$ cat config.mk
export PLATFORM = ihp-sg13g2
export DESIGN_NAME = fp_add_normalize
export DESIGN_NICKNAME = d
export VERILOG_FILES = /design/src/rtl/fp_add_normalize.sv
export SDC_FILE = /design/constraint.sdc
export NUM_CORES = 1
export LEC_CHECK = 0
export ABC_AREA = 1
export BUFFER_PORTS_ARGS = -buffer_cell sg13g2_buf_2
export CAP_MARGIN = 25
export CORE_ASPECT_RATIO = 1.2
export CORE_UTILIZATION = 27
export CTS_CLUSTER_SIZE = 5
export DETAILED_ROUTE_END_ITERATION = 7
export GPL_TIMING_DRIVEN = 0
export PLACE_DENSITY = 0.46
export SETUP_SLACK_MARGIN = 0.1
export SYNTH_ARGS = -nofsm -noshare
export SYNTH_HDL_FRONTEND = slang
export SYNTH_SLANG_ARGS = --single-unit
$ cat constraint.sdc
create_clock -name iClk -period 5.4 [get_ports iClk]
set_input_delay 0.27 -clock iClk [delete_from_list [all_inputs] [get_ports iClk]]
set_output_delay 0.27 -clock iClk [all_outputs]
set_load 0.02 [all_outputs]
$ cat src/rtl/fp_add_normalize.sv
// Post-adder normalize/round stage of the single-precision FP adder.
// Normalizes one bit per cycle, rounds to nearest-even, returns a packed word over valid/ready.
module fp_add_normalize #(
    parameter int unsigned EXP_W = 8,
    parameter int unsigned MAN_W = 23
) (
    input  logic                   iClk,
    input  logic                   iRst,
    input  logic                   iValid,
    output logic                   oReady,
    input  logic [MAN_W:0]         iSum,
    input  logic                   iCarry,
    input  logic                   iGuard,
    input  logic                   iRound,
    input  logic                   iSticky,
    input  logic [EXP_W-1:0]       iExp,
    input  logic                   iSign,
    output logic                   oValid,
    input  logic                   iReady,
    output logic [EXP_W+MAN_W:0]   oResult,
    output logic                   oOvf,
    output logic                   oUnf,
    output logic                   oInexact
);

    localparam int unsigned SUM_W   = MAN_W + 1;
    localparam int unsigned M_W     = MAN_W + 2;
    localparam int unsigned E_W     = EXP_W + 2;
    localparam int unsigned RES_W   = EXP_W + MAN_W + 1;
    localparam int unsigned EXP_MAX = (1 << EXP_W) - 1;

    typedef enum logic [1:0] {IDLE, NORM, ROUND, DONE} state_t;

    state_t               state, state_nxt;
    logic [M_W-1:0]       m, m_nxt;
    logic [E_W-1:0]       e, e_nxt;
    logic                 g, g_nxt, r, r_nxt, s, s_nxt;
    logic                 z, z_nxt, sign, sign_nxt;
    logic                 valid_q, valid_nxt;
    logic [RES_W-1:0]     result_q, result_nxt;
    logic                 ovf_q, ovf_nxt, unf_q, unf_nxt, inexact_q, inexact_nxt;

    logic                 rnd_up;
    logic [SUM_W:0]       sum_ext;
    logic [SUM_W-1:0]     man_r;
    logic [E_W-1:0]       e_r;
    logic [EXP_W-1:0]     exp_field;

    assign oReady   = (state == IDLE) && !iRst;
    assign oValid   = valid_q;
    assign oResult  = result_q;
    assign oOvf     = ovf_q;
    assign oUnf     = unf_q;
    assign oInexact = inexact_q;

    // Next-state, datapath and output logic
    always_comb begin
        state_nxt   = state;
        m_nxt       = m;
        e_nxt       = e;
        g_nxt       = g;
        r_nxt       = r;
        s_nxt       = s;
        z_nxt       = z;
        sign_nxt    = sign;
        valid_nxt   = valid_q;
        result_nxt  = result_q;
        ovf_nxt     = ovf_q;
        unf_nxt     = unf_q;
        inexact_nxt = inexact_q;
        rnd_up      = 1'b0;
        sum_ext     = '0;
        man_r       = '0;
        e_r         = e;
        exp_field   = '0;

        case (state)
            IDLE: begin
                if (iValid) begin
                    m_nxt     = {iCarry, iSum};
                    e_nxt     = (iExp == '0) ? E_W'(1) : E_W'(iExp);
                    g_nxt     = iGuard;
                    r_nxt     = iRound;
                    s_nxt     = iSticky;
                    sign_nxt  = iSign;
                    z_nxt     = ({iCarry, iSum} == '0) && !iGuard && !iRound && !iSticky;
                    state_nxt = NORM;
                end
            end

            NORM: begin
                if (z) begin
                    state_nxt = ROUND;
                end else if (m[M_W-1]) begin
                    m_nxt     = m >> 1;
                    g_nxt     = m[0];
                    r_nxt     = g;
                    s_nxt     = r | s;
                    e_nxt     = e + E_W'(1);
                    state_nxt = ROUND;
                end else if (m[M_W-2] || (e == E_W'(1))) begin
                    state_nxt = ROUND;
                end else begin
                    m_nxt = {m[M_W-2:0], g};
                    g_nxt = r;
                    r_nxt = 1'b0;
                    e_nxt = e - E_W'(1);
                end
            end

            ROUND: begin
                // Round to nearest, ties to even
                rnd_up  = g & (r | s | m[0]);
                sum_ext = {1'b0, m[SUM_W-1:0]} + (SUM_W+1)'(rnd_up);
                if (sum_ext[SUM_W]) begin
                    man_r = {1'b1, {(SUM_W-1){1'b0}}};
                    e_r   = e + E_W'(1);
                end else begin
                    man_r = sum_ext[SUM_W-1:0];
                    e_r   = e;
                end
                exp_field = ((e_r == E_W'(1)) && !man_r[SUM_W-1]) ? '0 : e_r[EXP_W-1:0];

                if (z) begin
                    result_nxt  = '0;
                    ovf_nxt     = 1'b0;
                    unf_nxt     = 1'b0;
                    inexact_nxt = 1'b0;
                end else if (e_r >= E_W'(EXP_MAX)) begin
                    result_nxt  = {sign, {EXP_W{1'b1}}, {MAN_W{1'b0}}};
                    ovf_nxt     = 1'b1;
                    unf_nxt     = 1'b0;
                    inexact_nxt = g | r | s;
                end else begin
                    result_nxt  = {sign, exp_field, man_r[MAN_W-1:0]};
                    ovf_nxt     = 1'b0;
                    unf_nxt     = (exp_field == '0) && (man_r[MAN_W-1:0] != '0);
                    inexact_nxt = g | r | s;
                end
                valid_nxt = 1'b1;
                state_nxt = DONE;
            end

            DONE: begin
                if (iReady) begin
                    valid_nxt = 1'b0;
                    state_nxt = IDLE;
                end
            end

            default: state_nxt = IDLE;
        endcase
    end

    // State and output registers
    always_ff @(posedge iClk) begin
        if (iRst) begin
            state     <= IDLE;
            m         <= '0;
            e         <= '0;
            g         <= 1'b0;
            r         <= 1'b0;
            s         <= 1'b0;
            z         <= 1'b0;
            sign      <= 1'b0;
            valid_q   <= 1'b0;
            result_q  <= '0;
            ovf_q     <= 1'b0;
            unf_q     <= 1'b0;
            inexact_q <= 1'b0;
        end else begin
            state     <= state_nxt;
            m         <= m_nxt;
            e         <= e_nxt;
            g         <= g_nxt;
            r         <= r_nxt;
            s         <= s_nxt;
            z         <= z_nxt;
            sign      <= sign_nxt;
            valid_q   <= valid_nxt;
            result_q  <= result_nxt;
            ovf_q     <= ovf_nxt;
            unf_q     <= unf_nxt;
            inexact_q <= inexact_nxt;
        end
    end

endmodule

==> impl.org, run 1 <==
** Route
- Metal3 routed WL :: 11800 um
- For this block, the initial DRC count from the detailed router was 349.
- After detailed routing, the Metal4 layer carries 1700 um of wire.
- Routed wire length :: 25900 um
- Metal2 layer wirelength in the final routing :: 12400 um
- The detailed router used layers up to and including Metal5.
- For this block, the via count after detailed routing is 5229.
- Number of iterations in the first detailed-routing pass :: 4
- Dividing the detail-routed wire length by the instance count gives 28.7 um.
- After detailed routing, the number of vias per cell comes to 5.78.
- Number of design rule violations left after detail routing :: 0
- Count of antenna-violating nets left after detailed routing :: 0

** Timing
- The max-fanout violation count came to 1.
- Headroom to the max-slew limit :: 85.1%
- RSZ-0062 raised after global routing :: false
- Final period util :: 57.7%
- Min setup slack post-route :: 2280 ps
- Summed over all failing endpoints, the final setup total negative slack is 0 ps.
- Least-Margin Pin Slew :: 373 ps
- Setup violations remaining at the end of the flow were counted as 0.
- Smallest hold slack :: 176 ps
- Number of hold violations in the final report :: 0
- Final critical-path required period :: 3120 ps
- FMAX :: 321 MHz
- Number of max-slew violations in the final report :: 0
- Final worst clock skew :: 19.7 ps

** Floorplan
- The floorplan has 53 rows.
- The die covers 48300 sq um.
- Die height :: 237 um
- The initial utilization of the core area, before any placement, comes to 27.4%.
- During tapcell insertion the tool placed 0 well taps.
- I/O pin count :: 78
- Standard cell core area :: 33700 sq um
- Horiz. Die Dim :: 204 um

** Clocking
- Number of clock sinks :: 78
- CTS clock-pin slew for the worst setup and hold paths :: 30 ps
- Number of buffers added by the clock tree synthesis step :: 17
- Post-CTS Resized :: 0
- TritonCTS built the clock tree.
- The clock passes through at most 2 buffers.
- Clock latency on the worst-skew pair, taken at its later pin, is 310 ps.
- Hold_buf cts :: 0
- The H-tree was split into 4 levels.
- Post-CTS setup repair buffer count :: 0
- Root buffer selected by CTS :: sg13g2_buf_8

** Power
- VDD IR-drop max :: 1790 uV
- Power spread over the standard cell area amounts to 181 nW/um^2.
- Summed over all cells, the static leakage comes to 1410 nW.

** Worst setup path
- Along the worst path, the maximum fanout reaches 8.
- Setup slack on the worst reg-to-reg path comes out at 2280 ps.
- STA classifies the critical path startpoint as a flop.
- Data on the critical path arrives at its endpoint at 3300 ps.
- Reg-to-Reg Start :: m[0]
- Endpoint class of the critical path :: flop
- Setup Crit Path Kind :: flop to flop
- Reg2reg end :: oResult[30]
- The worst register-to-register path has a depth of 19.
- STA puts the critical path data required time at 5590 ps.

** Job
- The tool flagged a number of max-cap violations equal to 0.

** Place
- After detailed placement, the design holds a cell count of 885.
- After legalization and detailed placement, the total HPWL measured 21700 um.
- Routability Congestion :: 0.501
- Number of input and output port buffers inserted :: 77
- At the placement stage, the worst setup path has a slack of 2270 ps.

** Min path
- The path class of the tightest hold or removal check is primary input to flop.
- Worst hold path stage count :: 3
- Worst hold path startpoint :: iSign
- The path with the worst hold slack has its endpoint at sign.

** Synth
- The share of the Yosys chip area taken by registers is 41.5%.
- Top flip-flop cell by instance count after synthesis :: sg13g2_dfrbpq_1
- Counting flops and latches in the post-synthesis netlist gives 78.
- Ranked by total cell area, the synthesized netlist is headed by sg13g2_dfrbpq_1, sg13g2_nand2_1, sg13g2_a21oi_1.
- The netlist uses 33 different library cells.
- Post-Syn Area per Cell :: 13.3 sq um
- The synthesized netlist occupies a cell area of 9210 sq um.
- Proportion of netlist area held by the largest area contributor :: 41.5%
- Cell count after synthesis :: 692
- The biggest area contributor in the post-synthesis netlist is sg13g2_dfrbpq_1.
- Yosys warns :: 1

** Layout
- Of the cells placed in the final design, the portion with a size suffix greater than 1 is 13.2%.
- Layout overhead on the synthesized area :: 25.0%
- Cells fill 34.2% of the core in the end.
- Number of diodes added for antenna fixing :: 0
- Number of cells in the finished layout apart from fillers :: 904
- For this run, the post-layout net count is 945.

** GRT
- Entering global routing, the biggest net connects 17 pins.
- Wire length of the first global-routing pass :: 38500 um
- The total overflow left after global routing is 0.
- Number of antenna violations at the first check in global routing :: 0
- Vias in the first global route :: 5480
- Tot GR Track Use :: 7.38%

** Run status
- Failing checks :: fanout limit
- Outcome :: finished, violations left
kinds of logic (layout without fill, tap and decap cells):
| kind of cell | after synthesis | in the layout | synth area share, % |
|---|---|---|---|
| buffers and inverters | 129 | 264 | 9.66 |
| AND/OR/NAND/NOR | 303 | 303 | 27.6 |
| AO/OA/AOI/OAI | 160 | 160 | 17.8 |
| flip-flops | 78 | 78 | 41.5 |
| other | 1 | 78 | 0.0788 |
| XOR/XNOR | 21 | 21 | 3.31 |
area by class of cell:
cell class | count | area [sq um]
clock inverters | 2 | 10.9
repair buffers | 116 | 982
inverters | 81 | 443
tie cells | 78 | 566
flip-flops and latches | 78 | 3820
clock buffers | 17 | 749
plain buffers | 48 | 446
fillers | 2333 | 22100
multi-input cells | 484 | 4490
critical path: stages, from the launching register on:
cell and delay, ps:
sg13g2_dfrbpq_1 260, sg13g2_nand3_1 170, sg13g2_nor3_2 140, sg13g2_nand4_1 260
sg13g2_nor3_2 140, sg13g2_nand4_1 250, sg13g2_nor3_2 280, sg13g2_nand4_1 160
sg13g2_buf_4 140, sg13g2_buf_16 80, sg13g2_buf_1 160, sg13g2_nor3_2 110
sg13g2_a21oi_2 80, sg13g2_inv_2 40, sg13g2_nor2b_2 190, sg13g2_buf_8 120
sg13g2_buf_1 160, sg13g2_nand2_1 150, sg13g2_nand2_1 70, sg13g2_a21oi_1 60
report_power, final:
group / internal, mW / switching (mW) / total, mW
registers: 0.890 / 0.0469 / 0.937
clock network: 0.445 / 0.202 / 0.648
logic: 0.167 / 0.331 / 0.498
total: 1.50 / 0.580 / 2.08
synthesized netlist by cell type (all sizes together), types with 9 or more instances:
cell type	count
nand2	133
inv	81
a21oi	78
dfrbpq	78
buf	48
nand3	47
nor2	46
nor3	45
o21ai	42
a221oi	28
xnor2	21
a22oi	10
nor4	9
state kept, by name, summed over array words and instances, names as in the netlist, 2 cells and up:
register / count
e: 10
m: 25
oResult: 32
state: 2
stage by stage:
step | cell area [sq um] | power (mW)
2_1_floorplan | 9770 | 1.25
3_3_place_gp | 10500 | 1.41
3_5_place_dp | 10700 | 1.44
4_1_cts | 11500 | 2.10
5_1_grt | 11500 | 2.19
6_report | 11500 | 2.08
metal layers:
layer,up-vias,GRT usage (%)
Metal2,2360,18.5
Metal5,-,0
Metal4,3,0
Metal1,2754,-
Metal3,112,11.8
layout by cell type (no fill, tap or decap), types with 2 or more instances in the layout:
cell,n
sg13g2_a21oi_2,2
sg13g2_xnor2_1,21
sg13g2_a21o_1,2
sg13g2_dfrbpq_1,78
sg13g2_nor2_1,45
sg13g2_buf_2,79
sg13g2_nand2_1,130
sg13g2_tiehi,78
sg13g2_nor2b_1,5
sg13g2_a21oi_1,76
sg13g2_nand2b_1,4
sg13g2_buf_8,4
sg13g2_nand4_1,7
sg13g2_nand3_1,47
sg13g2_a22oi_1,10
sg13g2_o21ai_1,42
sg13g2_buf_16,17
sg13g2_buf_1,80
sg13g2_nor4_1,9
sg13g2_a221oi_1,28
sg13g2_nor3_1,37
sg13g2_inv_1,82
sg13g2_nand2_2,3
sg13g2_nor3_2,8
sg13g2_nor2b_2,2
worst max path at each step:
stage               start           to  slack, ps  depth (start not counted)
global route            g  oResult[30]       1980                         19
detailed placement      g  oResult[30]       2270                         19
floorplan               g         oUnf       3230                         16
finish               m[0]  oResult[30]       2280                         19
CTS                     g  oResult[30]       2270                         19
global placement     m[0]  oResult[30]       2640                         17
(Power assumes the default switching activity.)
==> run 2, diff against run 1 <==
clock period = 3.25 ns   (was 5.4 ns; I/O delays follow)
==> impl.org, run 2 (synthesis results as in run 1) <==
** Place
- Detailed placement HPWL :: 21700 um
- Post-Place Setup Slack :: 123 ps
- The count of buffers added on input and output ports is 77.
- At the end of routability-driven placement, the weighted congestion stood at 0.501.

** Min path
- Worst hold path startpoint :: iSign
- The path class of the tightest hold or removal check is primary input to flop.
- Worst hold path stage count :: 3
- Worst Hold Path EP :: sign

** Floorplan
- In this run the standard cell core region covers 33700 sq um.
- Area enclosed by the die boundary :: 48300 sq um
- In this run the count of I/O pins placed on the die edge is 78.
- Initial core utilization :: 27.4%
- Total number of placement rows :: 53
- Die height :: 237 um
- The design received a total of 0 well taps at floorplan.
- Measured along the x axis, the die boundary spans 204 um.

** Layout
- Area of the multi-input gates :: 4490 sq um
- Most frequent standard cell in the layout excluding fill and tap cells :: sg13g2_nand2_1
- Number of diodes added for antenna fixing :: 0
- The filler cells instantiated in the layout total 2331.
- After the last flow step, the layout net total stands at 949.
- Fraction of final layout cells with drive strength greater than 1 :: 13.4%
- Sequential cell area :: 3820 sq um
- The register with the most flip-flops in the layout has 32 of them.
- From synthesis to final layout, the design area changed by 25.5%.
- Most frequent cells in the layout :: sg13g2_nand2_1, sg13g2_buf_1, sg13g2_inv_1, sg13g2_buf_2

** Timing
- Least-Margin Pin Slew :: 298 ps
- Setup violations remaining at the end of the flow were counted as 0.
- The max-fanout violation count came to 1.
- Headroom to the max-slew limit came out at 88.1%.
- For the final database, setup skew stands at 20.2 ps.
- Min setup slack post-route :: 369 ps
- The worst path uses 88.7% of the clock period.
- Derived from the worst setup path, the maximum achievable clock frequency is 347 MHz.
- The count of final max-slew check failures is 0.
- RSZ-0062 raised after global routing :: false
- The number of hold violations in the final report is 0.
- In the final timing run, aggregate negative setup slack is 0 ps.
- Final critical-path required period :: 2880 ps

** Clocking
- The clock tree synthesis step divided the H-tree into 4 levels.
- TritonCTS created 17 clock buffers.
- The clock reaches the later pin of the worst-skew pair after 310 ps.
- For this design, the sink count on the clock tree is 78.
- Root buffer selected by CTS :: sg13g2_buf_8
- CTS clock-pin slew for the worst setup and hold paths :: 30 ps
- For this design, the CTS-stage hold fixing added 0 buffers.
- Maximum buffer depth of the clock tree :: 2
- CTS tree :: built

** Power
- Net switching is 27.9% of the power.
- Switching pwr :: 967 uW
- The share of total power dissipated in the clock network is 31.1%.
- The analysis attributes to cell leakage a power of 1410 nW.
- Power per cell area :: 300 nW/um^2
- Sequential cell fraction of total power :: 45.0%
- Internal power component :: 2.50 mW
- VDD sags by at most 8190 uV.
- In this run, the combinational gates consume 24.0% of the power.

** Worst setup path
- The number of cells on the worst reg-to-reg path is 21.
- By startpoint and endpoint, the worst setup path is classified as flop to flop.
- Required time of the critical path :: 3440 ps
- In this run the critical register-to-register path is captured at oResult[30].
- The worst register-to-register path has a setup slack of 370 ps.
- Reg-to-Reg Start :: m[0]
- Of all nets on the critical path, the largest fanout is 8.
- STA classifies the critical path startpoint as a flop.
- Endpoint class of the critical path :: flop
- Signal arrival time at the worst endpoint :: 3070 ps

** Route
- Before antenna repair, the detailed router went through 4 iterations.
- Number of design rule violations left after detail routing :: 0
- Dividing the detail-routed wire length by the instance count gives 28.7 um.
- The routed design uses 11900 um of Metal3 wire.
- Metal2 layer wirelength in the final routing :: 13100 um
- The detail route stage leaves a number of antenna-violating nets equal to 0.
- Per-cell via count in the routed design :: 5.86
- Via total after detailed routing :: 5318
- Wire length on Metal4 :: 1050 um
- Summed over all layers, the routed wires come to 26000 um.
- Drt first-iter violations :: 335
- The detailed router used layers up to and including Metal5.

** Run status
- Failing checks :: fanout limit
- The flow ran to the end, but the final reports show violations.

** GRT
- Tot GR Track Use :: 7.38%
- Entering global routing, the biggest net connects 17 pins.
- Summed over all layers, the global routing overflow is 0.
- Wire length of the first global-routing pass :: 38500 um
- The via count of the first global-routing pass was 5480.
- Number of antenna violations at the first check in global routing :: 0

** Job
- Number of max-capacitance violations reported :: 0
-- run 2: how the worst max path moves through the flow --
stage,startpoint,endpoint,slack [ps],cells after the start
floorplan,g,oUnf,1080,16
global placement,m[0],oResult[30],490,17
detailed placement,g,oResult[30],120,19
CTS,g,oResult[30],120,19
global route,m[0],oResult[30],120,19
finish,m[0],oResult[30],370,21
-- run 2: repair_timing --
action	CTS	global route
endpoints found under the setup margin	0	40
setup buffers	0	4
resized for setup	0	1
-- run 2: power by group through the flow --
stage	logic [mW]	clock network (mW)	registers, mW
2_1_floorplan	0.532	0	1.55
3_3_place_gp	0.776	0	1.57
3_5_place_dp	0.828	0	1.57
4_1_cts	0.832	1.09	1.56
5_1_grt	0.935	1.13	1.57
6_report	0.830	1.08	1.56
-- run 2: worst max-delay path, cell delays in order, from the launching register on --
cell	delay (ps)
sg13g2_dfrbpq_1	260
sg13g2_nand3_1	170
sg13g2_nor3_2	140
sg13g2_nand4_1	220
sg13g2_nor3_2	120
sg13g2_nand4_1	110
sg13g2_buf_2	120
sg13g2_nor3_2	110
sg13g2_buf_8	110
sg13g2_nand4_1	90
sg13g2_buf_4	130
sg13g2_buf_16	80
sg13g2_buf_1	160
sg13g2_nor3_2	110
sg13g2_a21oi_2	80
sg13g2_inv_2	40
sg13g2_nor2b_2	190
sg13g2_buf_8	120
sg13g2_buf_1	150
sg13g2_nand2_1	150
sg13g2_nand2_1	70
sg13g2_a21oi_1	60
-- run 2: metal layers --
metal	GRT usage, %	vias to the layer above
Metal1	-	2761
Metal2	18.5	2439
Metal3	11.8	115
Metal4	0	3
Metal5	0	-
-- run 2: area by class of cell --
type / instances / share of cell area [%]
Clock buffer: 17 / 6.48
Tie cell: 78 / 4.90
Multi-Input combinational cell: 484 / 38.9
Inverter: 81 / 3.83
Timing Repair Buffer: 120 / 8.90
Sequential cell: 78 / 33.1
Clock inverter: 2 / 0.0942
Buffer: 48 / 3.86
-- run 2: through the flow --
stage          hold WS, ps  instances  power (mW)  utilization [%]  area [sq um]
3_5_place_dp           286        885        2.40             31.9         10700
2_1_floorplan          266        769        2.09                -          9770
4_1_cts               55.3        904        3.48             34.2         11500
6_report              71.9        908        3.46             34.3         11600
3_3_place_gp           280        846        2.35             31.1         10500
5_1_grt               33.1        908        3.64             34.3         11600
==> run 3, diff against run 2 <==
BUFFER_PORTS_ARGS = -buffer_cell sg13g2_buf_4   (was -buffer_cell sg13g2_buf_2)
==> impl.org, run 3 (synthesis results as in run 1) <==
** Run status
- Outcome :: finished, violations left
- The checks that failed: fanout limit.

** Clocking
- At the later pin of the worst-skew pair, clock insertion delay measures 300 ps.
- Clock tree synthesis selected as its root buffer the cell sg13g2_buf_8.
- CTS built an H-tree with a depth of 4.
- Number of buffers added by the clock tree synthesis step :: 17
- CTS tree :: built
- Hold_buf cts :: 0
- The longest clock path from root to sink contains 2 buffers.
- CTS clock-pin slew for the worst setup and hold paths :: 30 ps
- Number of clock sinks :: 78

** Place
- Detailed placement HPWL :: 21600 um
- Routability Congestion :: 0.499
- After detailed placement, the total cell area comes to 11200 sq um.
- Number of input and output port buffers inserted :: 77

** Route
- Metal2 layer wirelength in the final routing :: 12600 um
- Via total after detailed routing :: 5283
- Metal3 routed WL :: 11800 um
- Final routed wire length divided by cell count :: 28.2 um
- Count of antenna-violating nets left after detailed routing :: 0
- Per-cell via count in the routed design :: 5.81
- Routed wire length :: 25700 um
- After detailed routing, the Metal4 layer carries 1270 um of wire.
- Number of iterations in the first detailed-routing pass :: 5
- Number of design rule violations left after detail routing :: 0
- Drt first-iter violations :: 292

** Timing
- The count of final max-slew check failures was 0.
- Final worst clock skew :: 4.30 ps
- Least-Margin Pin Slew :: 305 ps
- Headroom to the max-slew limit came out at 87.9%.
- Static timing analysis puts the maximum clock frequency at 342 MHz.
- Final critical-path required period :: 2920 ps
- Setup repair after global routing could not meet its margin everywhere.
- Setup TNS :: 0 ps
- Number of hold violations in the final report :: 0
- Setup violations remaining at the end of the flow were counted as 0.
- Pins over their fanout limit :: 1
- The final critical path takes up 89.9% of the cycle.

** Worst setup path
- Setup Crit Path Kind :: flop to flop
- The worst setup path is captured at a flop.
- In this design, the critical path's most frequently occurring cell is sg13g2_nor3_2.
- In this run the worst path has a maximum fanout of 8.
- Signal arrival time at the worst endpoint :: 3100 ps
- Startpoint type of the worst setup path :: flop
- Delay of the slowest cell on the worst path :: 260 ps
- Chain of cells forming the critical path :: nand3_1 -> nor3_2 -> nand4_1 -> nor3_2 -> nand4_1 -> buf_2 -> nor3_2 -> buf_8 -> nand4_1 -> buf_4 -> buf_16 -> buf_1 -> nor3_2 -> a21oi_2 -> inv_2 -> nor2b_2 -> buf_8 -> buf_1 -> nand2_1 -> nand2_1 -> a21oi_1
- Cell at the slowest stage of the critical path :: sg13g2_dfrbpq_1
- Data on the critical path is required at its endpoint by 3430 ps.
- The number of cells on the worst reg-to-reg path is 21.

** Layout
- The top cell types in the final layout, fill and taps aside, are sg13g2_nand2_1, sg13g2_buf_1, sg13g2_inv_1.
- Post-route cell area :: 12000 sq um
- The post-route netlist has 13.5% of its cells at a drive strength greater than 1.
- After the last flow step, the layout net total stands at 950.
- The number of antenna diodes in the final layout is 0.
- The register with the most flip-flops in the layout has 32 of them.
- Layout overhead on the synthesized area :: 30.2%
- The library cell used most frequently in the layout, excluding fill and tap cells, is sg13g2_nand2_1.

** Power
- Power per cell area :: 290 nW/um^2
- The worst-case IR drop observed on VDD is 15000 uV.
- Summing internal, switching and leakage power gives 3.47 mW.
- In this run the static leakage power is 1390 nW.

** GRT
- Total grt overflow :: 0
- Number of antenna violations at the first check in global routing :: 0
- The via count of the first global-routing pass came to 5540.
- Global routing used 7.35% of the available tracks.
- Largest net degree at the start of global routing :: 17
- The first global-routing pass estimated 38300 um of wire.

** Floorplan
- Area enclosed by the die boundary :: 48300 sq um
- From left edge to right edge, the die measures 204 um.
- I/O pin count :: 78
- After floorplanning, the core was sized to cover 33700 sq um.
- Tap Cells :: 0
- Die height :: 237 um
- After floorplanning, the core was divided into 53 placement rows.
- Initial core utilization :: 27.4%

** Min path
- Worst hold path stage count :: 3
- Type of the tightest min-delay check :: primary input to flop

** Job
- Number of max-capacitance violations reported :: 0
-- run 3: changes by cell type in the layout (fill, tap and decap cells not counted), sizes merged --
cell,change
buf,+1
-- run 3: repair_timing --
| item | 4_1_cts | 5_1_grt |
|---|---|---|
| setup buffers | 0 | 5 |
| endpoints found under the setup margin | 0 | 29 |
| resized for setup | 0 | 2 |
-- run 3: routing by layer --
metal / track usage [%] / share of wire [%] / up-vias
Metal1: - / - / 2765
Metal2: 18.0 / 49 / 2414
Metal3: 12.0 / 46 / 101
Metal4: 0.160 / 5.0 / 3
Metal5: 0 / 0.043 / -
-- run 3: worst max-delay path: cells and delay by family (launching register included) --
family	cells	cell delay, ps
flip-flops	1	260
AO/OA/AOI/OAI	2	150
AND/OR/NAND/NOR	11	1480
buffers and inverters	8	910
-- run 3: final cells by class --
cell class,instances,area (sq um)
sequential,78,3820
clock buffer,17,749
multi-input combinational,484,4490
fill,2305,21700
buffer,48,446
clock inverter,2,10.9
timing repair buffer,121,1460
inverter,81,443
tie,78,566
-- run 3: worst paths after layout --
| check | startpoint | to | slack [ps] |
|---|---|---|---|
| min | iSign | sign | 70 |
| max reg2reg | m[0] | oResult[30] | 330 |
| min reg2reg | sign | sign | 280 |
| max | m[0] | oResult[30] | 330 |
-- run 3: per-stage QoR --
stage	setup slack (ps)	cells	util [%]	hold slack, ps
after floorplan	1080	769	-	266
after global placement	494	846	32.3	279
after detailed placement	124	885	33.2	279
after CTS	131	904	35.4	42.1
after global routing	85.4	909	35.6	55.4
final	327	909	35.6	68.3
-- run 3: report_power, final --
part	total, mW	switching [mW]	internal, mW
logic	0.848	0.550	0.298
clock network	1.07	0.327	0.738
registers	1.56	0.0783	1.48
